This design was run with a modified .lib file in place of the original IHP SG13G2 PDK's. Gate delays, capacitances and power were changed (see the excerpt below), so these are not the results of the original IHP SG13G2. The PDK's .lef, .gds and wire RC files are unchanged.

$ cat config.mk
export PLATFORM = ihp-sg13g2
export DESIGN_NAME = fifo4bytes_ctrl
export DESIGN_NICKNAME = d
export VERILOG_FILES = /design/src/rtl/fifo4bytes_ctrl_pkg.sv /design/src/rtl/fifo4bytes_ctrl_rr_pick.sv /design/src/rtl/fifo4bytes_ctrl.sv
export SDC_FILE = /design/constraint.sdc
export NUM_CORES = 1
export LEC_CHECK = 0
export CAP_MARGIN = 20
export CORE_MARGIN = 22
export CORE_UTILIZATION = 55
export CTS_BUF_LIST = sg13g2_buf_4 sg13g2_buf_8 sg13g2_buf_16
export CTS_CLUSTER_SIZE = 6
export DETAILED_ROUTE_END_ITERATION = 8
export DONT_BUFFER_PORTS = 1
export GPL_TIMING_DRIVEN = 0
export HOLD_SLACK_MARGIN = 0.15
export LIB_FILES = /design/modified/sg13g2_stdcell_typ_1p20V_25C.lib
export PLACE_DENSITY = 0.73
export SYNTH_ARGS = -nofsm -noshare
export SYNTH_HDL_FRONTEND = slang
export SYNTH_HIERARCHICAL = 1
export SYNTH_SLANG_ARGS = --single-unit
$ cat constraint.sdc
create_clock -name clk -period 1.33 [get_ports clk]
set_input_delay 0.133 -clock clk [delete_from_list [all_inputs] [get_ports clk]]
set_output_delay 0.133 -clock clk [all_outputs]
set_load 0.01 [all_outputs]
$ cat src/rtl/fifo4bytes_ctrl_pkg.sv
// Shared types and parameter limits for the fifo4bytes controller.
package fifo4bytes_ctrl_pkg;

    localparam int NREQ_MIN = 2;
    localparam int NREQ_MAX = 8;

    typedef enum logic [1:0] {
        W_IDLE  = 2'd0,
        W_PULSE = 2'd1,
        W_GAP   = 2'd2
    } wr_state_t;

    typedef enum logic [1:0] {
        R_IDLE = 2'd0,
        R_CAPT = 2'd1,
        R_HOLD = 2'd2
    } rd_state_t;

    function automatic bit nreq_ok(input int n);
        return (n >= NREQ_MIN) && (n <= NREQ_MAX);
    endfunction

endpackage

$ cat src/rtl/fifo4bytes_ctrl_rr_pick.sv
// Round-robin priority select: first set request at or after the pointer, wrapping to 0.
// Latency: purely combinational.
// Backpressure: none; o_any low when no request is set.
module rr_pick #(
    parameter int NREQ = 4
) (
    input  logic [NREQ-1:0]         i_req,
    input  logic [$clog2(NREQ)-1:0] i_ptr,
    output logic                    o_any,
    output logic [$clog2(NREQ)-1:0] o_idx
);

    localparam int PW = $clog2(NREQ);

    int w_j;

    // Scan from farthest to nearest so the closest request to the pointer wins.
    always_comb begin
        o_any = 1'b0;
        o_idx = '0;
        w_j   = 0;
        for (int k = NREQ - 1; k >= 0; k--) begin
            w_j = int'(i_ptr) + k;
            if (w_j >= NREQ) begin
                w_j = w_j - NREQ;
            end
            if (i_req[w_j]) begin
                o_any = 1'b1;
                o_idx = PW'(w_j);
            end
        end
    end

endmodule

$ cat src/rtl/fifo4bytes_ctrl.sv
// Arbitrates NREQ byte producers onto one fifo4bytes write port and sequences its read port.
// Latency: grant/write pulse one cycle after request seen; rd_valid two cycles after !fifo_empty.
// Backpressure: no grant while fifo_full; rd_valid held until rd_ready, no new read meanwhile.
module fifo4bytes_ctrl
    import fifo4bytes_ctrl_pkg::*;
#(
    parameter int NREQ = 4,
    parameter int DW   = 8
) (
    input  logic                    clk,
    input  logic                    rst,
    input  logic [NREQ-1:0]         req,
    input  logic [NREQ*DW-1:0]      req_data,
    output logic [NREQ-1:0]         gnt,
    input  logic                    rd_ready,
    output logic                    rd_valid,
    output logic [DW-1:0]           rd_data,
    output logic                    fifo_write,
    output logic [DW-1:0]           fifo_wdata,
    output logic                    fifo_read,
    input  logic [DW-1:0]           fifo_rdata,
    input  logic                    fifo_empty,
    input  logic                    fifo_full,
    output logic [$clog2(NREQ)-1:0] last_gnt
);

    localparam int PW = $clog2(NREQ);

    if (!nreq_ok(NREQ)) begin : g_bad_nreq
        $error("fifo4bytes_ctrl: NREQ out of range");
    end

    wr_state_t       r_wr_state;
    rd_state_t       r_rd_state;
    logic [PW-1:0]   r_ptr;
    logic [NREQ-1:0] r_gnt;
    logic [PW-1:0]   r_last_gnt;
    logic            r_fifo_write;
    logic [DW-1:0]   r_fifo_wdata;
    logic            r_fifo_read;
    logic            r_rd_valid;
    logic [DW-1:0]   r_rd_data;
    logic            w_any;
    logic [PW-1:0]   w_idx;

    rr_pick #(.NREQ(NREQ)) u_rr_pick (
        .i_req (req),
        .i_ptr (r_ptr),
        .o_any (w_any),
        .o_idx (w_idx)
    );

    assign gnt        = r_gnt;
    assign last_gnt   = r_last_gnt;
    assign fifo_write = r_fifo_write;
    assign fifo_wdata = r_fifo_wdata;
    assign fifo_read  = r_fifo_read;
    assign rd_valid   = r_rd_valid;
    assign rd_data    = r_rd_data;

    // W_GAP gives the fifo one cycle to update full before the next decision.
    always_ff @(posedge clk) begin
        if (rst) begin
            r_wr_state   <= W_IDLE;
            r_ptr        <= '0;
            r_gnt        <= '0;
            r_last_gnt   <= '0;
            r_fifo_write <= 1'b0;
            r_fifo_wdata <= '0;
        end else begin
            case (r_wr_state)
                W_IDLE: begin
                    if (w_any && !fifo_full) begin
                        r_fifo_write <= 1'b1;
                        r_fifo_wdata <= req_data[int'(w_idx)*DW +: DW];
                        r_gnt        <= NREQ'(1) << w_idx;
                        r_last_gnt   <= w_idx;
                        r_ptr        <= (w_idx == PW'(NREQ - 1)) ? '0 : w_idx + PW'(1);
                        r_wr_state   <= W_PULSE;
                    end
                end
                W_PULSE: begin
                    r_fifo_write <= 1'b0;
                    r_gnt        <= '0;
                    r_wr_state   <= W_GAP;
                end
                W_GAP: begin
                    r_wr_state <= W_IDLE;
                end
                default: begin
                    r_wr_state <= W_IDLE;
                end
            endcase
        end
    end

    // fifo_rdata is show-ahead, so the head byte is captured on the same edge that pops it.
    always_ff @(posedge clk) begin
        if (rst) begin
            r_rd_state  <= R_IDLE;
            r_fifo_read <= 1'b0;
            r_rd_valid  <= 1'b0;
            r_rd_data   <= '0;
        end else begin
            case (r_rd_state)
                R_IDLE: begin
                    if (!fifo_empty && !r_rd_valid) begin
                        r_fifo_read <= 1'b1;
                        r_rd_state  <= R_CAPT;
                    end
                end
                R_CAPT: begin
                    r_fifo_read <= 1'b0;
                    r_rd_data   <= fifo_rdata;
                    r_rd_valid  <= 1'b1;
                    r_rd_state  <= R_HOLD;
                end
                R_HOLD: begin
                    if (rd_ready) begin
                        r_rd_valid <= 1'b0;
                        r_rd_state <= R_IDLE;
                    end
                end
                default: begin
                    r_rd_state <= R_IDLE;
                end
            endcase
        end
    end

endmodule

$ cat ihp-sg13g2_excerpts/config.mk
# From ihp-sg13g2/config.mk (excerpt)
# A value set with ?= is a default, which the design's own settings replace.
export DONT_USE_CELLS += \
sg13g2_lgcp_1 \
sg13g2_sighold \
sg13g2_slgcp_1 \
sg13g2_dfrbp_2
export MIN_ROUTING_LAYER    ?= Metal2
export MAX_ROUTING_LAYER    ?= Metal5
$ cat ihp-sg13g2_excerpts/tech.lef
# From ihp-sg13g2/lef/sg13g2_tech.lef (excerpt)
LAYER Metal2
  TYPE ROUTING ;
  DIRECTION VERTICAL ;
  PITCH 0.48 ;
  WIDTH 0.20 ;
END Metal2
LAYER Metal3
  TYPE ROUTING ;
  DIRECTION HORIZONTAL ;
  PITCH 0.42 ;
  WIDTH 0.20 ;
END Metal3
LAYER Metal4
  TYPE ROUTING ;
  DIRECTION VERTICAL ;
  PITCH 0.48 ;
  WIDTH 0.20 ;
END Metal4
LAYER Metal5
  TYPE ROUTING ;
  DIRECTION HORIZONTAL ;
  PITCH 0.42 ;
  WIDTH 0.20 ;
END Metal5
# From ihp-sg13g2/lef/sg13g2_stdcell.lef (excerpt)
SITE CoreSite
  CLASS CORE ;
  SIZE 0.48 BY 3.78 ;
END CoreSite
$ cat ihp-sg13g2_excerpts/setRC.tcl
# From ihp-sg13g2/setRC.tcl (excerpt)
# kohm/um and pF/um, for estimates until the routed wires are extracted.
set_layer_rc -layer Metal2 -resistance 2.53519E-03 -capacitance 1.69121E-04
set_layer_rc -layer Metal3 -resistance 1.54329E-03 -capacitance 1.82832E-04
set_layer_rc -layer Metal4 -resistance 6.31424E-04 -capacitance 1.66454E-04
set_layer_rc -layer Metal5 -resistance 6.84051E-04 -capacitance 8.57431E-05
set_wire_rc -signal -resistance 2.07259E-03 -capacitance 1.73072E-04
set_wire_rc -clock -resistance 2.48603E-03 -capacitance 1.44812E-04
$ cat ihp-sg13g2_excerpts/modified/cells.lib
/* modified .lib: these are not the original PDK's values */
/* An excerpt, not the whole library; the values are the modified ones that the flow read. Cells:
   for some kinds of gate, the type with the most total area after synthesis of run 1. Some cells of
   the worst setup path after layout of run 1 are included. Delay tables are given for some arcs of
   that path, cut to the rows and columns near its slews and loads. Of an arc's conditions, only
   those that set its delay on the path are kept. The other tables are samples, cut to their first
   index points. Other cells, attributes and tables are omitted. */
/* /design/modified/sg13g2_stdcell_typ_1p20V_25C.lib (modified) */
library (sg13g2_stdcell_typ_1p20V_25C) {
  delay_model : table_lookup;
  capacitive_load_unit (1,pf);
  leakage_power_unit : "1pW";
  time_unit : "1ns";
  voltage_unit : "1V";
  nom_voltage : 1.2;
  power_lut_template (POWER_7x7ds1) {
    variable_1 : input_transition_time;
    variable_2 : total_output_net_capacitance;
  }
  lu_table_template (TIMING_DELAY_7x7ds1) {
    variable_1 : input_net_transition;
    variable_2 : total_output_net_capacitance;
  }
  power_lut_template (passive_POWER_7x1ds1) {
    variable_1 : input_transition_time;
  }
  cell (sg13g2_a21o_1) {
    area : 12.7008;
    pin (X) {
      direction : "output";
      function : "((A1*A2)+B1)";
      timing () {
        related_pin : "B1";
        timing_sense : positive_unate;
        timing_type : combinational;
        when : "(A1 * !A2)";
        cell_rise (TIMING_DELAY_7x7ds1) {
          index_1 ("0.0966, 0.174");
          index_2 ("0.001, 0.0234");
          values ( \
            "0.119989, 0.21362", \
            "0.149316, 0.246167" \
          );
        }
      }
    }
    pin (A1) {
      direction : "input";
      capacitance : 0.00198383;
      rise_capacitance : 0.00197829;
      fall_capacitance : 0.00198939;
    }
    pin (A2) {
      direction : "input";
      capacitance : 0.00204936;
      rise_capacitance : 0.00208151;
      fall_capacitance : 0.00201719;
    }
    pin (B1) {
      direction : "input";
      capacitance : 0.00192109;
      rise_capacitance : 0.00196805;
      fall_capacitance : 0.00187414;
    }
  }
  cell (sg13g2_a21oi_1) {
    area : 9.072;
    cell_leakage_power : 75.5548;
    pin (Y) {
      direction : "output";
      function : "!((A1*A2)+B1)";
    }
    pin (A1) {
      direction : "input";
      capacitance : 0.00220016;
      rise_capacitance : 0.00217972;
      fall_capacitance : 0.0022206;
    }
    pin (A2) {
      direction : "input";
      capacitance : 0.00222613;
      rise_capacitance : 0.00225995;
      fall_capacitance : 0.00219231;
    }
    pin (B1) {
      direction : "input";
      capacitance : 0.00210115;
      rise_capacitance : 0.00215262;
      fall_capacitance : 0.00204969;
    }
  }
  cell (sg13g2_and2_1) {
    area : 9.072;
    cell_leakage_power : 107.336;
    pin (X) {
      direction : "output";
      function : "(A*B)";
      timing () {
        related_pin : "A";
        timing_sense : positive_unate;
        timing_type : combinational;
        cell_rise (TIMING_DELAY_7x7ds1) {
          index_1 ("0.0186, 0.0966, 0.174");
          index_2 ("0.001, 0.0234");
          values ( \
            "0.0888387, 0.18101", \
            "0.131973, 0.225448", \
            "0.160279, 0.254861" \
          );
        }
      }
    }
    pin (A) {
      direction : "input";
      capacitance : 0.00231373;
      rise_capacitance : 0.00231538;
      fall_capacitance : 0.00231207;
    }
    pin (B) {
      direction : "input";
      capacitance : 0.00230787;
      rise_capacitance : 0.00235644;
      fall_capacitance : 0.00225929;
    }
  }
  cell (sg13g2_buf_1) {
    area : 7.2576;
    cell_leakage_power : 88.2536;
    pin (X) {
      direction : "output";
      function : "A";
    }
    pin (A) {
      direction : "input";
      capacitance : 0.00176544;
      rise_capacitance : 0.00178833;
      fall_capacitance : 0.00174256;
    }
  }
  cell (sg13g2_buf_2) {
    area : 9.072;
    pin (X) {
      direction : "output";
      function : "A";
      timing () {
        related_pin : "A";
        timing_sense : positive_unate;
        timing_type : combinational;
        cell_rise (TIMING_DELAY_7x7ds1) {
          index_1 ("0.0186, 0.0966, 0.174");
          index_2 ("0.001, 0.0468, 0.078");
          values ( \
            "0.0398085, 0.0896034, 0.120677", \
            "0.066391, 0.116953, 0.147992", \
            "0.0835904, 0.135205, 0.166291" \
          );
        }
      }
    }
    pin (A) {
      direction : "input";
      capacitance : 0.00204302;
      rise_capacitance : 0.00207714;
      fall_capacitance : 0.00200891;
    }
  }
  cell (sg13g2_dfrbpq_1) {
    area : 48.9888;
    cell_leakage_power : 571.778;
    pin (Q) {
      direction : "output";
      function : "IQ";
    }
    pin (CLK) {
      direction : "input";
      capacitance : 0.00204956;
      rise_capacitance : 0.00219732;
      fall_capacitance : 0.00187718;
      internal_power () {
        rise_power (passive_POWER_7x1ds1) {
          index_1 ("0.0186, 0.0966, 0.174");
          values ( \
            "0.00905838, 0.00874161, 0.00876326" \
          );
        }
      }
    }
    pin (D) {
      direction : "input";
      capacitance : 0.00105052;
      rise_capacitance : 0.00104305;
      fall_capacitance : 0.00105799;
    }
    pin (RESET_B) {
      direction : "input";
      capacitance : 0.00376413;
      rise_capacitance : 0.00377148;
      fall_capacitance : 0.003758;
    }
    ff (IQ,IQN) {
      clear : "RESET_B'";
      clocked_on : "CLK";
      next_state : "D";
    }
  }
  cell (sg13g2_dfrbpq_2) {
    area : 50.8032;
    pin (Q) {
      direction : "output";
      function : "IQ";
      timing () {
        related_pin : "CLK";
        timing_sense : non_unate;
        timing_type : rising_edge;
        cell_rise (TIMING_DELAY_7x7ds1) {
          index_1 ("0.0186, 0.0966");
          index_2 ("0.001, 0.0468");
          values ( \
            "0.165804, 0.236853", \
            "0.202978, 0.274017" \
          );
        }
      }
    }
    pin (CLK) {
      direction : "input";
      capacitance : 0.0020565;
      rise_capacitance : 0.00220451;
      fall_capacitance : 0.00188383;
    }
    pin (D) {
      direction : "input";
      capacitance : 0.00105323;
      rise_capacitance : 0.00104586;
      fall_capacitance : 0.0010606;
    }
    pin (RESET_B) {
      direction : "input";
      capacitance : 0.00379673;
      rise_capacitance : 0.0038044;
      fall_capacitance : 0.00379035;
    }
    ff (IQ,IQN) {
      clear : "RESET_B'";
      clocked_on : "CLK";
      next_state : "D";
    }
  }
  cell (sg13g2_inv_1) {
    area : 5.4432;
    cell_leakage_power : 60.4831;
    pin (Y) {
      direction : "output";
      function : "!(A)";
      timing () {
        related_pin : "A";
        timing_sense : negative_unate;
        timing_type : combinational;
        cell_fall (TIMING_DELAY_7x7ds1) {
          index_1 ("0.0186, 0.0966");
          index_2 ("0.001, 0.0234");
          values ( \
            "0.0218722, 0.079363", \
            "0.0436526, 0.129635" \
          );
        }
      }
    }
    pin (A) {
      direction : "input";
      capacitance : 0.00192119;
      rise_capacitance : 0.00195586;
      fall_capacitance : 0.00188653;
    }
  }
  cell (sg13g2_mux4_1) {
    area : 38.1024;
    cell_leakage_power : 544.021;
    pin (X) {
      direction : "output";
      function : "(A0*(!S0*!S1))+(A1*(S0*!S1))+(A2*(!S0*S1))+(A3*(S0*S1))";
      timing () {
        related_pin : "A0";
        timing_sense : positive_unate;
        timing_type : combinational;
        cell_rise (TIMING_DELAY_7x7ds1) {
          index_1 ("0.0186, 0.0966, 0.174");
          index_2 ("0.001, 0.0234");
          values ( \
            "0.144368, 0.228034", \
            "0.178968, 0.262776", \
            "0.207903, 0.292706" \
          );
        }
      }
      internal_power () {
        related_pin : "S1";
        rise_power (POWER_7x7ds1) {
          index_1 ("0.0186, 0.0966, 0.174");
          index_2 ("0.001, 0.0234, 0.039");
          values ( \
            "0.00580045, 0.00603382, 0.00606947", \
            "0.0060293, 0.00631197, 0.00633053", \
            "0.00624142, 0.00645522, 0.00651138" \
          );
        }
      }
    }
    pin (A0) {
      direction : "input";
      capacitance : 0.00189203;
      rise_capacitance : 0.0019216;
      fall_capacitance : 0.00186247;
    }
    pin (A1) {
      direction : "input";
      capacitance : 0.00187662;
      rise_capacitance : 0.00190437;
      fall_capacitance : 0.00184888;
    }
    pin (A2) {
      direction : "input";
      capacitance : 0.00189111;
      rise_capacitance : 0.0019195;
      fall_capacitance : 0.00186272;
    }
    pin (A3) {
      direction : "input";
      capacitance : 0.00193311;
      rise_capacitance : 0.00196071;
      fall_capacitance : 0.00190551;
    }
    pin (S0) {
      direction : "input";
      capacitance : 0.00560917;
      rise_capacitance : 0.00668485;
      fall_capacitance : 0.00453349;
    }
    pin (S1) {
      direction : "input";
      capacitance : 0.00341227;
      rise_capacitance : 0.00344984;
      fall_capacitance : 0.0033747;
    }
  }
  cell (sg13g2_nand2_1) {
    area : 7.2576;
    cell_leakage_power : 74.746;
    pin (Y) {
      direction : "output";
      function : "!(A*B)";
      internal_power () {
        related_pin : "B";
        rise_power (POWER_7x7ds1) {
          index_1 ("0.0186, 0.0966");
          index_2 ("0.001, 0.0234");
          values ( \
            "0.00159206, 0.00171248", \
            "0.00146756, 0.00160138" \
          );
        }
      }
    }
    pin (A) {
      direction : "input";
      capacitance : 0.00222217;
      rise_capacitance : 0.00225428;
      fall_capacitance : 0.00219005;
    }
    pin (B) {
      direction : "input";
      capacitance : 0.00229315;
      rise_capacitance : 0.00238394;
      fall_capacitance : 0.00220235;
    }
  }
  cell (sg13g2_nand2b_1) {
    area : 9.072;
    pin (Y) {
      direction : "output";
      function : "!(!A_N*B)";
      timing () {
        related_pin : "A_N";
        timing_sense : positive_unate;
        timing_type : combinational;
        cell_rise (TIMING_DELAY_7x7ds1) {
          index_1 ("0.0186, 0.0966");
          index_2 ("0.001, 0.0234, 0.039");
          values ( \
            "0.0604243, 0.136373, 0.186857", \
            "0.0991117, 0.175723, 0.226424" \
          );
        }
      }
    }
    pin (A_N) {
      direction : "input";
      capacitance : 0.00172648;
      rise_capacitance : 0.00174952;
      fall_capacitance : 0.00170344;
    }
    pin (B) {
      direction : "input";
      capacitance : 0.00232953;
      rise_capacitance : 0.00242066;
      fall_capacitance : 0.00223842;
    }
  }
  cell (sg13g2_nor2_1) {
    area : 7.2576;
    cell_leakage_power : 94.5328;
    pin (Y) {
      direction : "output";
      function : "!(A+B)";
    }
    pin (A) {
      direction : "input";
      capacitance : 0.00270621;
      rise_capacitance : 0.00268084;
      fall_capacitance : 0.00273157;
    }
    pin (B) {
      direction : "input";
      capacitance : 0.00259796;
      rise_capacitance : 0.00266357;
      fall_capacitance : 0.00253235;
    }
  }
  cell (sg13g2_nor4_2) {
    area : 21.7728;
    pin (Y) {
      direction : "output";
      function : "!(A+B+C+D)";
      timing () {
        related_pin : "C";
        timing_sense : negative_unate;
        timing_type : combinational;
        cell_rise (TIMING_DELAY_7x7ds1) {
          index_1 ("0.0186, 0.0966, 0.174");
          index_2 ("0.001, 0.0468");
          values ( \
            "0.118022, 0.472793", \
            "0.148563, 0.506491", \
            "0.169093, 0.537823" \
          );
        }
      }
    }
    pin (A) {
      direction : "input";
      capacitance : 0.0051254;
      rise_capacitance : 0.00506619;
      fall_capacitance : 0.00518461;
    }
    pin (B) {
      direction : "input";
      capacitance : 0.00508827;
      rise_capacitance : 0.00507283;
      fall_capacitance : 0.00510371;
    }
    pin (C) {
      direction : "input";
      capacitance : 0.00504813;
      rise_capacitance : 0.00507313;
      fall_capacitance : 0.00502313;
    }
    pin (D) {
      direction : "input";
      capacitance : 0.00492523;
      rise_capacitance : 0.00508963;
      fall_capacitance : 0.00476084;
    }
  }
  cell (sg13g2_o21ai_1) {
    area : 9.072;
    cell_leakage_power : 130.439;
    pin (Y) {
      direction : "output";
      function : "!((A1+A2)*B1)";
      timing () {
        related_pin : "A1";
        timing_sense : negative_unate;
        timing_type : combinational;
        cell_rise (TIMING_DELAY_7x7ds1) {
          index_1 ("0.0186, 0.0966");
          index_2 ("0.001, 0.0234, 0.039");
          values ( \
            "0.0501311, 0.16772, 0.248238", \
            "0.0715112, 0.192024, 0.272754" \
          );
        }
      }
    }
    pin (A1) {
      direction : "input";
      capacitance : 0.00306811;
      rise_capacitance : 0.0031524;
      fall_capacitance : 0.00298382;
    }
    pin (A2) {
      direction : "input";
      capacitance : 0.00303995;
      rise_capacitance : 0.00321006;
      fall_capacitance : 0.00286983;
    }
    pin (B1) {
      direction : "input";
      capacitance : 0.00292076;
      rise_capacitance : 0.00300265;
      fall_capacitance : 0.00283887;
    }
  }
  cell (sg13g2_or3_2) {
    area : 14.5152;
    cell_leakage_power : 172.089;
    pin (X) {
      direction : "output";
      function : "(A+B+C)";
      timing () {
        related_pin : "A";
        timing_sense : positive_unate;
        timing_type : combinational;
        cell_rise (TIMING_DELAY_7x7ds1) {
          index_1 ("0.0186, 0.0966, 0.174");
          index_2 ("0.001, 0.0468, 0.078");
          values ( \
            "0.059575, 0.118501, 0.153642", \
            "0.094596, 0.154087, 0.189127", \
            "0.119687, 0.180801, 0.215739" \
          );
        }
      }
    }
    pin (A) {
      direction : "input";
      capacitance : 0.00237883;
      rise_capacitance : 0.00238646;
      fall_capacitance : 0.0023712;
    }
    pin (B) {
      direction : "input";
      capacitance : 0.00231982;
      rise_capacitance : 0.00235182;
      fall_capacitance : 0.00228781;
    }
    pin (C) {
      direction : "input";
      capacitance : 0.00220497;
      rise_capacitance : 0.0022954;
      fall_capacitance : 0.00211455;
    }
  }
  cell (sg13g2_tiehi) {
    area : 7.2576;
    cell_leakage_power : 33.0977;
    pin (L_HI) {
      direction : "output";
      function : "1";
    }
  }
  cell (sg13g2_xor2_1) {
    area : 14.5152;
    cell_leakage_power : 155.246;
    pin (X) {
      direction : "output";
      function : "(A^B)";
      timing () {
        related_pin : "A";
        timing_sense : non_unate;
        timing_type : combinational;
        cell_rise (TIMING_DELAY_7x7ds1) {
          index_1 ("0.0186, 0.0966, 0.174");
          index_2 ("0.001, 0.0234, 0.039");
          values ( \
            "0.0569644, 0.184947, 0.272602", \
            "0.0847194, 0.217054, 0.304994", \
            "0.101704, 0.244081, 0.332758" \
          );
        }
      }
    }
    pin (A) {
      direction : "input";
      capacitance : 0.0053431;
      rise_capacitance : 0.00540669;
      fall_capacitance : 0.0052795;
    }
    pin (B) {
      direction : "input";
      capacitance : 0.00477612;
      rise_capacitance : 0.0048516;
      fall_capacitance : 0.00470064;
    }
  }
}
The following results are with the modified .lib, not the original.
== Use of the excerpt's cells after synthesis of run 1 ==
{| class="wikitable"
|+ Instances and area
! library cell !! number !! area (um^2)
|-
| dfrbpq_1 || 31 || 1518.7
|-
| mux4_1 || 8 || 304.8
|-
| nand2_1 || 39 || 283.0
|-
| a21oi_1 || 22 || 199.6
|-
| a21o_1 || 5 || 63.5
|-
| buf_1 || 6 || 43.5
|-
| nor2_1 || 6 || 43.5
|-
| buf_2 || 4 || 36.3
|-
| nand2b_1 || 4 || 36.3
|-
| inv_1 || 4 || 21.8
|-
| o21ai_1 || 2 || 18.1
|-
| or3_2 || 1 || 14.5
|-
| xor2_1 || 1 || 14.5
|-
| and2_1 || 1 || 9.1
|-
| tiehi || 1 || 7.3
|-
| types not in the excerpt (12) || 21 || 255.8
|-
| all cells || 156 || 2870.4
|}

== Worst setup path after layout of run 1, arc by arc ==
With extracted wires. A load is pins plus wire; the timer also models wire resistance, so a delay can differ from the table's value at that load.

* Path kind: reg-to-reg
* Clock arrival at the launching flip-flop: 0.1374 ns

{| class="wikitable"
|+ Arcs
! library cell !! timing arc !! transitions !! wire delay to the input (ns) !! input transition (ns) !! load capacitance (pF) !! cell delay (ns) !! arrival at the output (ns)
|-
| dfrbpq_2 || CLK to Q || rise to rise || 0.0000 || 0.0224 || 0.0081 || 0.1786 || 0.3160
|-
| buf_2 || A to X || rise to rise || 0.0000 || 0.0311 || 0.0191 || 0.0637 || 0.3797
|-
| nand2b_1 || A_N to Y || rise to rise || 0.0002 || 0.0348 || 0.0045 || 0.0805 || 0.4604
|-
| a21oi_1 || A2 to Y || rise to fall || 0.0000 || 0.0355 || 0.0065 || 0.1016 || 0.5621
|-
| a221oi_1 || C1 to Y || fall to rise || 0.0001 || 0.0786 || 0.0044 || 0.1497 || 0.7119
|-
| buf_2 || A to X || rise to rise || 0.0000 || 0.1680 || 0.0057 || 0.0875 || 0.7994
|-
| buf_2 || A to X || rise to rise || 0.0000 || 0.0216 || 0.0121 || 0.0529 || 0.8524
|-
| buf_2 || A to X || rise to rise || 0.0001 || 0.0251 || 0.0425 || 0.0868 || 0.9394
|-
| inv_1 || A to Y || rise to fall || 0.0002 || 0.0675 || 0.0107 || 0.0681 || 1.0076
|-
| nor4_2 || C to Y || fall to rise || 0.0001 || 0.0518 || 0.0031 || 0.1473 || 1.1551
|-
| a21o_1 || B1 to X || rise to rise || 0.0000 || 0.1174 || 0.0028 || 0.1354 || 1.2905
|}

* Arrival: 1.2905 ns
* Data required time: 1.3501 ns
* Slack: 0.0596 ns

The following results are with the modified .lib, not the original.
==> results of run 1 <==
## per-stage QoR
stage          total power [uW]  setup slack [ps]  setup TNS, ps    util
2_1_floorplan              1324             25.48              0       -
3_3_place_gp               1361            -135.0         -240.8  0.6304
3_5_place_dp               1383            -171.0         -735.7  0.6437
4_1_cts                    1914             5.766              0  0.7196
5_1_grt                    2000            -3.266         -3.266  0.7285
6_report                   1914             59.56              0  0.7285
## power groups by stage
stage                     registers (uW)  logic [uW]  clock network, uW
final                               1150         278                488
after global routing                1160         303                541
after CTS                           1150         261                499
after detailed placement            1160         223                  0
after global placement              1160         204                  0
after floorplan                     1140         180                  0
## logic make-up (layout without fill, tap and decap cells)
logic type	count (synthesis)	in the layout	synth area share
xor gates and xnor gates	1	1	0.005057
buffers and inverters	15	52	0.04046
and+or+nand+nor	67	67	0.1985
AOI/OAI and AO/OA	33	33	0.1182
muxes	8	8	0.1062
DFF	31	31	0.5291
other	1	31	0.002528
## routing by layer
layer   vias up  track usage  wire [microns]
Metal1      677            -               -
Metal2      606       0.1874            3754
Metal3       20      0.09706            2700
Metal4        0            0              96
Metal5        -            0               0
## worst max-delay path, stage by stage (launching register included)
cell      delay (ps)
dfrbpq_2         180
buf_2             60
nand2b_1          80
a21oi_1          100
a221oi_1         150
buf_2             90
buf_2             50
buf_2             90
inv_1             70
nor4_2           150
a21o_1           140
## registers in the layout (all words and copies together) (netlist names)
name and flops:
rd_valid 1, r_ptr 2, r_wr_state 2, gnt 4, rd_data 8, fifo_write 1, r_rd_state 2, fifo_wdata 8
last_gnt 2, fifo_read 1
## cell usage in the layout (no fill, tap or decap), drive strengths merged, types with 2 or more instances in the layout
cell / netlist / layout
mux4: 8 / 8
buf: 11 / 35
nand2b: 5 / 5
nor2: 6 / 6
nor4: 3 / 3
inv: 4 / 5
nor2b: 4 / 4
a221oi: 3 / 3
dlygate4sd3: 0 / 12
a21o: 5 / 5
a21oi: 23 / 23
nor3: 5 / 5
dfrbpq: 31 / 31
nand2: 39 / 39
tiehi: 1 / 31
o21ai: 2 / 2
## cell type report
cell class,instances,area [sq um]
clock inverter,1,5.443
clock buffer,9,130.6
tie,31,225.0
sequential,31,1522
fill,209,1330
multi-input combinational,109,1250
inverter,4,21.77
buffer,11,94.35
timing repair buffer,27,319.3
## how the worst min path moves through the flow
stage                     endpoint  cells past startpoint
after floorplan           rd_valid                      1
after global placement    rd_valid                      1
after detailed placement  rd_valid                      1
after CTS                   gnt[0]                      2
after global routing        gnt[1]                      2
final                       gnt[1]                      2
## timing repair
| item | 4_1_cts | 5_1_grt |
|---|---|---|
| gates resized for setup | 5 | 4 |
| setup buffers | 3 | 3 |
| pin swaps | 1 | 3 |
| hold buffers | 12 | 0 |
| setup endpoints to repair | 9 | 10 |
| endpoints found under the hold margin | 11 | 0 |
==> qor.yml, run 1 <==
tritoncts: "done"
clock-sinks: 31
antenna_found_initial: 0
taps: 0
drv_cap: 0
power_frac_comb: 0.145
period_share: 0.9552
yosysTopAreaCell: "dfrbpq_1"
fp.dieW_microns: 116.2
yosysUniqueCellTypes: 27
yosys_warnings: 4
dp_cells: 195
cp-startpoint: "r_ptr[1]"
overflow: 0
arrival_ps: 1290
layoutNonFillerInstCount: 223
grt_pass1_vias: 1335
finalCriticalPeriod_ps: 1270
setup_viol: 0
required_ps: 1350
drt-pass1-iter-count: 4
cts_htree_levels: 3
initial_utilization: 0.5859
gp_congestion: 0.6049
swShare: 0.1719
ant_nets: 0
p_int_uw: 1585
worst_pin_slew_ps: 168.4
root_buffer: "buf_4"
antennaDiodeCount: 0
synth_seq_area_share: 0.5291
drive_above_1_share: 0.1345
yosysMostFrequentCell: "nand2_1"
synth.top_cell.area_share: 0.5291
synthCells: 156
vias: 1303
grt_max_degree: 9
fp-row-count: 18
grt_pass1_wl_microns: 9835
fmax_ghz: 0.7871
synth-seq-cells: 31
synth-main-ff-cell: "dfrbpq_1"
die_area_sq_mm: 0.01351
end_kind: "flop"
cts_made_buffers: 9
placed_area_sq_mm: 0.003153
endpoint: "gnt[1]"
fin_worst_skew_ps: 3.054
io_buffers: 0
p_leak_uw: 0.07580
clk_latency_ps: 140
criticalPathCategory: "reg2reg"
hp-start: "rst"
clk_path_buf_depth: 2
cp-start-kind: "flop"
core_sq_mm: 0.004899
ioPinCount: 74
relSlewSlack: 0.9328
syn_area_per_cell_sq_um: 18.40
die_h_microns: 116.2
hold_path_class: "in2reg"
r2r_slack_ps: 60
drc: 0
hold_viol: 0
whs_ps: 163.6
fin_area_sq_mm: 0.003569
syn_to_final_growth_pct: 24.34
drt_iter0_drc: 53
vias_per_cell: 5.843
r2r-start: "r_ptr[1]"
crit_fanout: 8
drv_fanout: 0
status: "finished clean"
drv_slew: 0
layout.nets: 273
power_frac_clock: 0.255
ff2ff_path_depth: 10
avgRoutedWirePerCell_microns: 29.38
vdd_drop_max_mv: 7.311
hpwl_microns: 5195
r2r_end: "gnt[1]"
netSwitchingPower_uw: 328.9
pwr-share-seq: 0.600
ys_top_cells_by_count: "nand2_1, dfrbpq_1, a21oi_1"
clk_pin_slew_worst_paths_ps: 20
syn-cell-area_sq_mm: 0.002870
track_usage: 0.06815
drt_wl_total_microns: 6551
powerDensity_mw_per_mm2: 536.3
synthTopCellsByArea: "dfrbpq_1, mux4_1, nand2_1"
Note: power is estimated with default switching activity, not from simulation.
==> run 2, diff against run 1 <==
--- a/config.mk
+++ b/config.mk
@@ -6,7 +6,7 @@
 export NUM_CORES = 1
 export LEC_CHECK = 0
 export CAP_MARGIN = 20
-export CORE_MARGIN = 22
+export CORE_MARGIN = 20
 export CORE_UTILIZATION = 55
 export CTS_BUF_LIST = sg13g2_buf_4 sg13g2_buf_8 sg13g2_buf_16
 export CTS_CLUSTER_SIZE = 6
@@ -15,7 +15,7 @@
 export GPL_TIMING_DRIVEN = 0
 export HOLD_SLACK_MARGIN = 0.15
 export LIB_FILES = /design/modified/sg13g2_stdcell_typ_1p20V_25C.lib
-export PLACE_DENSITY = 0.73
+export PLACE_DENSITY = 0.82
 export SYNTH_ARGS = -nofsm -noshare
 export SYNTH_HDL_FRONTEND = slang
 export SYNTH_HIERARCHICAL = 1
The following results are with the modified .lib, not the original.
==> run 2 against run 1 <==
Net effect: non-clock buffer count shrank 4; clock-buffer cell count stayed put; register-to-register slack is essentially flat; clock power about the same; cell count decreased by 1.8%; wire length is 5.4% lower; sequential power hardly changed; global-route usage rose by 0.10 points; critical path type unchanged.
==> qor.yml, run 2 (synthesis gave the netlist of run 1 again) <==
status: "finished clean"
track_usage: 0.06919  # +0.001047
grtUsagemetal3: 0.1030  # +0.005941
die_area_sq_mm: 0.01260  # -6.8%
r2r_slack_ps: 50  # about the same
final_cell_mix: "nand2_1, tiehi, dfrbpq_1"
worst_slack_ps: 54.85  # -4.703 ps
clk_path_buf_depth: 2  # unchanged
fp.dieW_microns: 112.2  # -3.4%
relSlewSlack: 0.9254  # -0.007417
cts_htree_levels: 3  # unchanged
r2r-start: "r_ptr[1]"
tritoncts: "done"
rsz0062_at_grt: "true"
die_h_microns: 112.2  # -3.4%
clk_latency_ps: 140  # about the same
overflow: 0  # unchanged
vias: 1239  # -4.9%
gp_congestion: 0.5954  # -1.6%
hold_viol: 0  # unchanged
clk_pin_slew_worst_paths_ps: 30  # about the same
cp-start-kind: "flop"
period_share: 0.9588  # +0.003536
place_ws_ps: -251.0  # -80.03 ps
fin_setup_tns_ps: 0  # unchanged
worst_pin_slew_ps: 187.0  # +18.60 ps
antennaDiodeCount: 0  # unchanged
grt_max_degree: 9  # unchanged
drive_above_1_share: 0.1644  # +0.02985
whs_path_depth: 2  # unchanged
post-route-util: 0.7296  # +0.001111
grt_use_metal4: 0  # unchanged
r2r_end: "fifo_wdata[3]"
drt_iter0_drc: 76  # +43%
root_buffer: "buf_4"
mostFrequentLayoutCell: "nand2_1"
gr-max-usage-layer: "Metal2"
crit_fanout: 4  # -4
layout.nets: 269  # -1.5%
whs_ps: 154.2  # -9.432 ps
end_kind: "flop"
arrival_ps: 1290  # about the same
io_buffers: 0  # unchanged
initial_utilization: 0.5859  # unchanged
required_ps: 1340  # about the same
drv_slew: 0  # unchanged
setup_viol: 0  # unchanged
core_sq_mm: 0.004899  # unchanged
drv_fanout: 0  # unchanged
fmax_ghz: 0.7842  # -0.37%
syn_to_final_growth_pct: 24.53
holdPathEnd: "fifo_read"
drt_wl_total_microns: 6198  # -5.4%
drt-pass1-iter-count: 4  # unchanged
power.total_uw: 1929  # +0.78%
grt_pass1_wl_microns: 9151  # -7.0%
avgRoutedWirePerCell_microns: 28.30  # -3.7%
finalCriticalPeriod_ps: 1275  # +4.703 ps
fp-row-count: 18  # unchanged
vdd_drop_max_mv: 3.344  # -54%
cts_made_buffers: 9  # unchanged
taps: 0  # unchanged
ioPinCount: 74  # unchanged
grtUsagemetal2: 0.1848  # -0.002638
fin_worst_skew_ps: 3.355  # +0.3004 ps
clock-sinks: 31  # unchanged
p_leak_uw: 0.07646  # +0.87%
ant_nets: 0  # unchanged
hp-start: "rst"
drc: 0  # unchanged
powerDensity_mw_per_mm2: 539.6  # +0.62%
vias_per_cell: 5.658  # -3.2%
hold_path_class: "in2reg"
n_fill_cell: 212  # +1.4%
grt_pass1_vias: 1296  # -2.9%
hpwl_microns: 5030  # -3.2%
drv_cap: 0  # unchanged
criticalPathCategory: "reg2reg"
antenna_found_initial: 0  # unchanged
ff2ff_path_depth: 8  # -2
==> run 2: cell count changes in the layout (fill, tap and decap cells not counted) <==
cell,delta
a21oi_1,-3
a21oi_2,+3
buf_1,-3
buf_8,+2
dlygate4sd3_1,-2
inv_1,-2
inv_2,+2
buf_2,-1
dfrbpq_1,+1
dfrbpq_2,-1
nand2_1,-1
nand2_2,+1
==> run 2: worst max-delay path, cell delays in order (launching register included) <==
cell and delay (ps):
dfrbpq_2 190, nor2b_2 140, a21oi_2 60, a221oi_1 240, buf_2 90, buf_4 70
mux4_1 230, nand2_1 50, a21oi_1 80
==> run 2: metrics by stage <==
| stage | area (sq um) | instances |
|---|---|---|
| 5_1_grt | 3574 | 219 |
| 2_1_floorplan | 3088 | 186 |
| 6_report | 3574 | 219 |
| 3_5_place_dp | 3153 | 195 |
| 3_3_place_gp | 3088 | 186 |
| 4_1_cts | 3498 | 218 |
==> run 2: how the worst max path moves through the flow <==
stage,from,to,slack [ps],cells after the start
2_1_floorplan,r_ptr[1],gnt[2],30,8
3_3_place_gp,r_ptr[1],gnt[2],-120,8
3_5_place_dp,r_ptr[1],gnt[2],-250,9
4_1_cts,r_ptr[1],gnt[2],2,9
5_1_grt,r_ptr[1],gnt[2],-5,10
6_report,r_ptr[1],fifo_wdata[3],50,8
==> run 2: per-layer routing <==
layer   vias to the layer above  routed length [microns]
Metal4                        0                       53
Metal2                      554                     3622
Metal5                        -                        0
Metal1                      673                        -
Metal3                       12                     2523
==> run 2: where the power goes <==
| group | internal (uW) | switching (uW) | total (uW) |
|---|---|---|---|
| clock | 310 | 177 | 487 |
| combinational | 178 | 114 | 293 |
| sequential | 1110 | 41.4 | 1150 |
| total | 1600 | 333 | 1930 |
==> run 2: timing repair <==
item,in CTS,in global routing
endpoints found under the hold margin,9,0
gates resized for setup,5,14
setup buffers,3,1
setup endpoints to repair,13,8
hold buffers,10,0
pin swaps,1,4
==> run 2: area by class of cell <==
cell class                      instances  area (sq um)  share of cell area
Sequential cell                        31          1520              0.4254
Multi-Input combinational cell        109          1270              0.3553
Timing Repair Buffer                   23         301.2             0.08426
Tie cell                               31         225.0             0.06294
Clock buffer                            9         130.6             0.03655
Buffer                                 11         96.16             0.02690
Inverter                                4         25.40            0.007107
Clock inverter                          1         5.443            0.001523
==> run 3, diff against run 2 <==
--- a/config.mk
+++ b/config.mk
@@ -16,6 +16,7 @@
 export HOLD_SLACK_MARGIN = 0.15
 export LIB_FILES = /design/modified/sg13g2_stdcell_typ_1p20V_25C.lib
 export PLACE_DENSITY = 0.82
+export SETUP_SLACK_MARGIN = 0.5
 export SYNTH_ARGS = -nofsm -noshare
 export SYNTH_HDL_FRONTEND = slang
 export SYNTH_HIERARCHICAL = 1
The following results are with the modified .lib, not the original.
==> run 3 against run 2 <==
Net effect: critical path depth up 3; sequential cell count unchanged; clock-buffer cell count unchanged; setup slack better by 37 ps; cell count up 6.8%; sequential power about the same; final area up 10%; first-iteration DRC count up 26%; non-clock buffer count up 9; core utilization up 7.4 points; wire length up 16%; clock power up 9.7%; critical endpoint is now gnt[1]; largest power group unchanged.
==> qor.yml, run 3 (synthesis gave the netlist of run 1 again) <==
tritoncts: "done"
period_share: 0.9307  # -0.02808
hold_path_class: "in2reg"
antenna_found_initial: 0  # unchanged
hp-start: "fifo_empty"
holdPathEnd: "r_rd_state[0]"
critPathSlowestCell: "dfrbpq_2"
wl_metal4_microns: 175  # +230%
worst_slack_ps: 92.20  # +37.35 ps
end_kind: "flop"
ff2ff_path_depth: 11  # +3
vdd_drop_max_mv: 4.056  # +21%
drt_iter0_drc: 96  # +26%
antennaDiodeCount: 0  # unchanged
gp_congestion: 0.5719  # -3.9%
dp_cells: 195  # unchanged
die_area_sq_mm: 0.01260  # unchanged
whs_path_depth: 2  # unchanged
drv_fanout: 0  # unchanged
layout.nets: 278  # +3.3%
grt_pass1_vias: 1414  # +9.1%
fmax_ghz: 0.8079  # +3.0%
fp-row-count: 18  # unchanged
r2r-start: "r_ptr[1]"
track_usage: 0.08092  # +0.01173
top_layer: "Metal4"
drt_wl_total_microns: 7202  # +16%
rsz0062_at_grt: "true"
arrival_ps: 1260  # -30 ps
crit_fanout: 4  # unchanged
initial_utilization: 0.5859  # unchanged
drv_slew: 0  # unchanged
avgRoutedWirePerCell_microns: 30.78  # +8.8%
seq_area_sq_mm: 0.001528  # +0.48%
syn_to_final_growth_pct: 37.10
taps: 0  # unchanged
overflow: 0  # unchanged
vias: 1380  # +11%
mostFrequentLayoutCell: "nand2_1"
root_buffer: "buf_4"
finalCriticalPeriod_ps: 1238  # -37.35 ps
status: "finished clean"
p_leak_uw: 0.07285  # -4.7%
hold_viol: 0  # unchanged
cpPeakStageDelay_ps: 180  # -60 ps
drive_above_1_share: 0.2607  # +0.09630
drc: 0  # unchanged
cp_cell_sequence: "nor2b_2, a21oi_2, a221oi_1, buf_2, buf_8, buf_16, buf_8, buf_8, buf_16, nor4_2, a21o_1"
clk_latency_ps: 140  # about the same
multi_input_area_sq_mm: 0.001337  # +5.3%
relSlewSlack: 0.9194  # -0.005978
hpwl_microns: 5414  # +7.6%
n_fill_cell: 172  # -19%
post-route-util: 0.8033  # +0.07370
place_ws_ps: -78.06  # +173.0 ps
required_ps: 1350  # about the same
r2r_end: "gnt[1]"
crit_top_cell: "buf_8"
grt_max_degree: 9  # unchanged
worst_pin_slew_ps: 202.0  # +14.99 ps
ant_nets: 0  # unchanged
criticalPathCategory: "reg2reg"
drt-pass1-iter-count: 4  # unchanged
powerDensity_mw_per_mm2: 533.1  # -1.2%
io_buffers: 0  # unchanged
fp.dieW_microns: 112.2  # unchanged
fin_worst_skew_ps: 2.631  # -0.7237 ps
ioPinCount: 74  # unchanged
final_cell_mix: "nand2_1, tiehi, dfrbpq_1"
drv_cap: 0  # unchanged
vias_per_cell: 5.897  # +4.2%
layoutNonFillerInstCount: 234  # +6.8%
setup_viol: 0  # unchanged
clk_pin_slew_worst_paths_ps: 30  # about the same
metal2_length_microns: 4029  # +11%
cp-start-kind: "flop"
cts_htree_levels: 3  # unchanged
metal3_length_microns: 2998  # +19%
cts_made_buffers: 9  # unchanged
clock-sinks: 31  # unchanged
die_h_microns: 112.2  # unchanged
grt_pass1_wl_microns: 10460  # +14%
clk_path_buf_depth: 2  # unchanged
r2r_slack_ps: 90  # +40 ps
core_sq_mm: 0.004899  # unchanged
-- run 3: layout make-up --
| class | instances | area share |
|---|---|---|
| flip-flops and latches | 31 | 0.3882 |
| multi-input cells | 109 | 0.3398 |
| repair buffers | 32 | 0.1272 |
| tie cells | 31 | 0.05717 |
| clock buffers | 9 | 0.03320 |
| plain buffers | 11 | 0.03227 |
| inverters | 4 | 0.01245 |
| clock inverters | 7 | 0.009682 |
-- run 3: how the worst max path moves through the flow --
stage,slack [ps],end,depth (start not counted),from
CTS,80,gnt[2],9,r_ptr[1]
global route,-6,gnt[1],12,r_ptr[1]
detailed placement,-80,gnt[2],9,r_ptr[1]
floorplan,210,fifo_wdata[0],7,r_ptr[1]
global placement,100,fifo_wdata[6],7,r_ptr[1]
finish,90,gnt[1],11,r_ptr[1]
-- run 3: metal layers --
metal / GRT usage / vias up
Metal3: 0.1171 / 39
Metal5: 0 / -
Metal1: - / 699
Metal2: 0.2205 / 642
Metal4: 0 / 0
-- run 3: timing repair --
action,4_1_cts,5_1_grt
setup buffers,10,3
hold endpoints to repair,10,0
endpoints found under the setup margin,18,25
resized for setup,28,20
hold buffers,10,0
pin swaps,9,10
-- run 3: power by group --
| group | switching (uW) | internal (uW) | total, uW |
|---|---|---|---|
| clock | 204 | 330 | 534 |
| combinational | 147 | 266 | 413 |
| sequential | 41.4 | 1110 | 1150 |
| total | 392 | 1710 | 2100 |
-- run 3: worst max-delay path, delay by kind of cell (launching register included) --
kind	cells	cell delay [ps]
AOI/OAI and AO/OA	3	340
buffers and inverters	6	330
DFF	1	180
and+or+nand+nor	2	280
-- run 3: through the flow --
stage,power [uW],hold slack [ps],TNS (ps),instance area [sq um]
2_1_floorplan,1349,234.9,0,3166
3_3_place_gp,1384,240.1,0,3166
3_5_place_dp,1415,251.0,-121.1,3231
4_1_cts,2055,155.5,0,3810
5_1_grt,2188,150.0,-6.425,3935
6_report,2098,158.8,0,3935
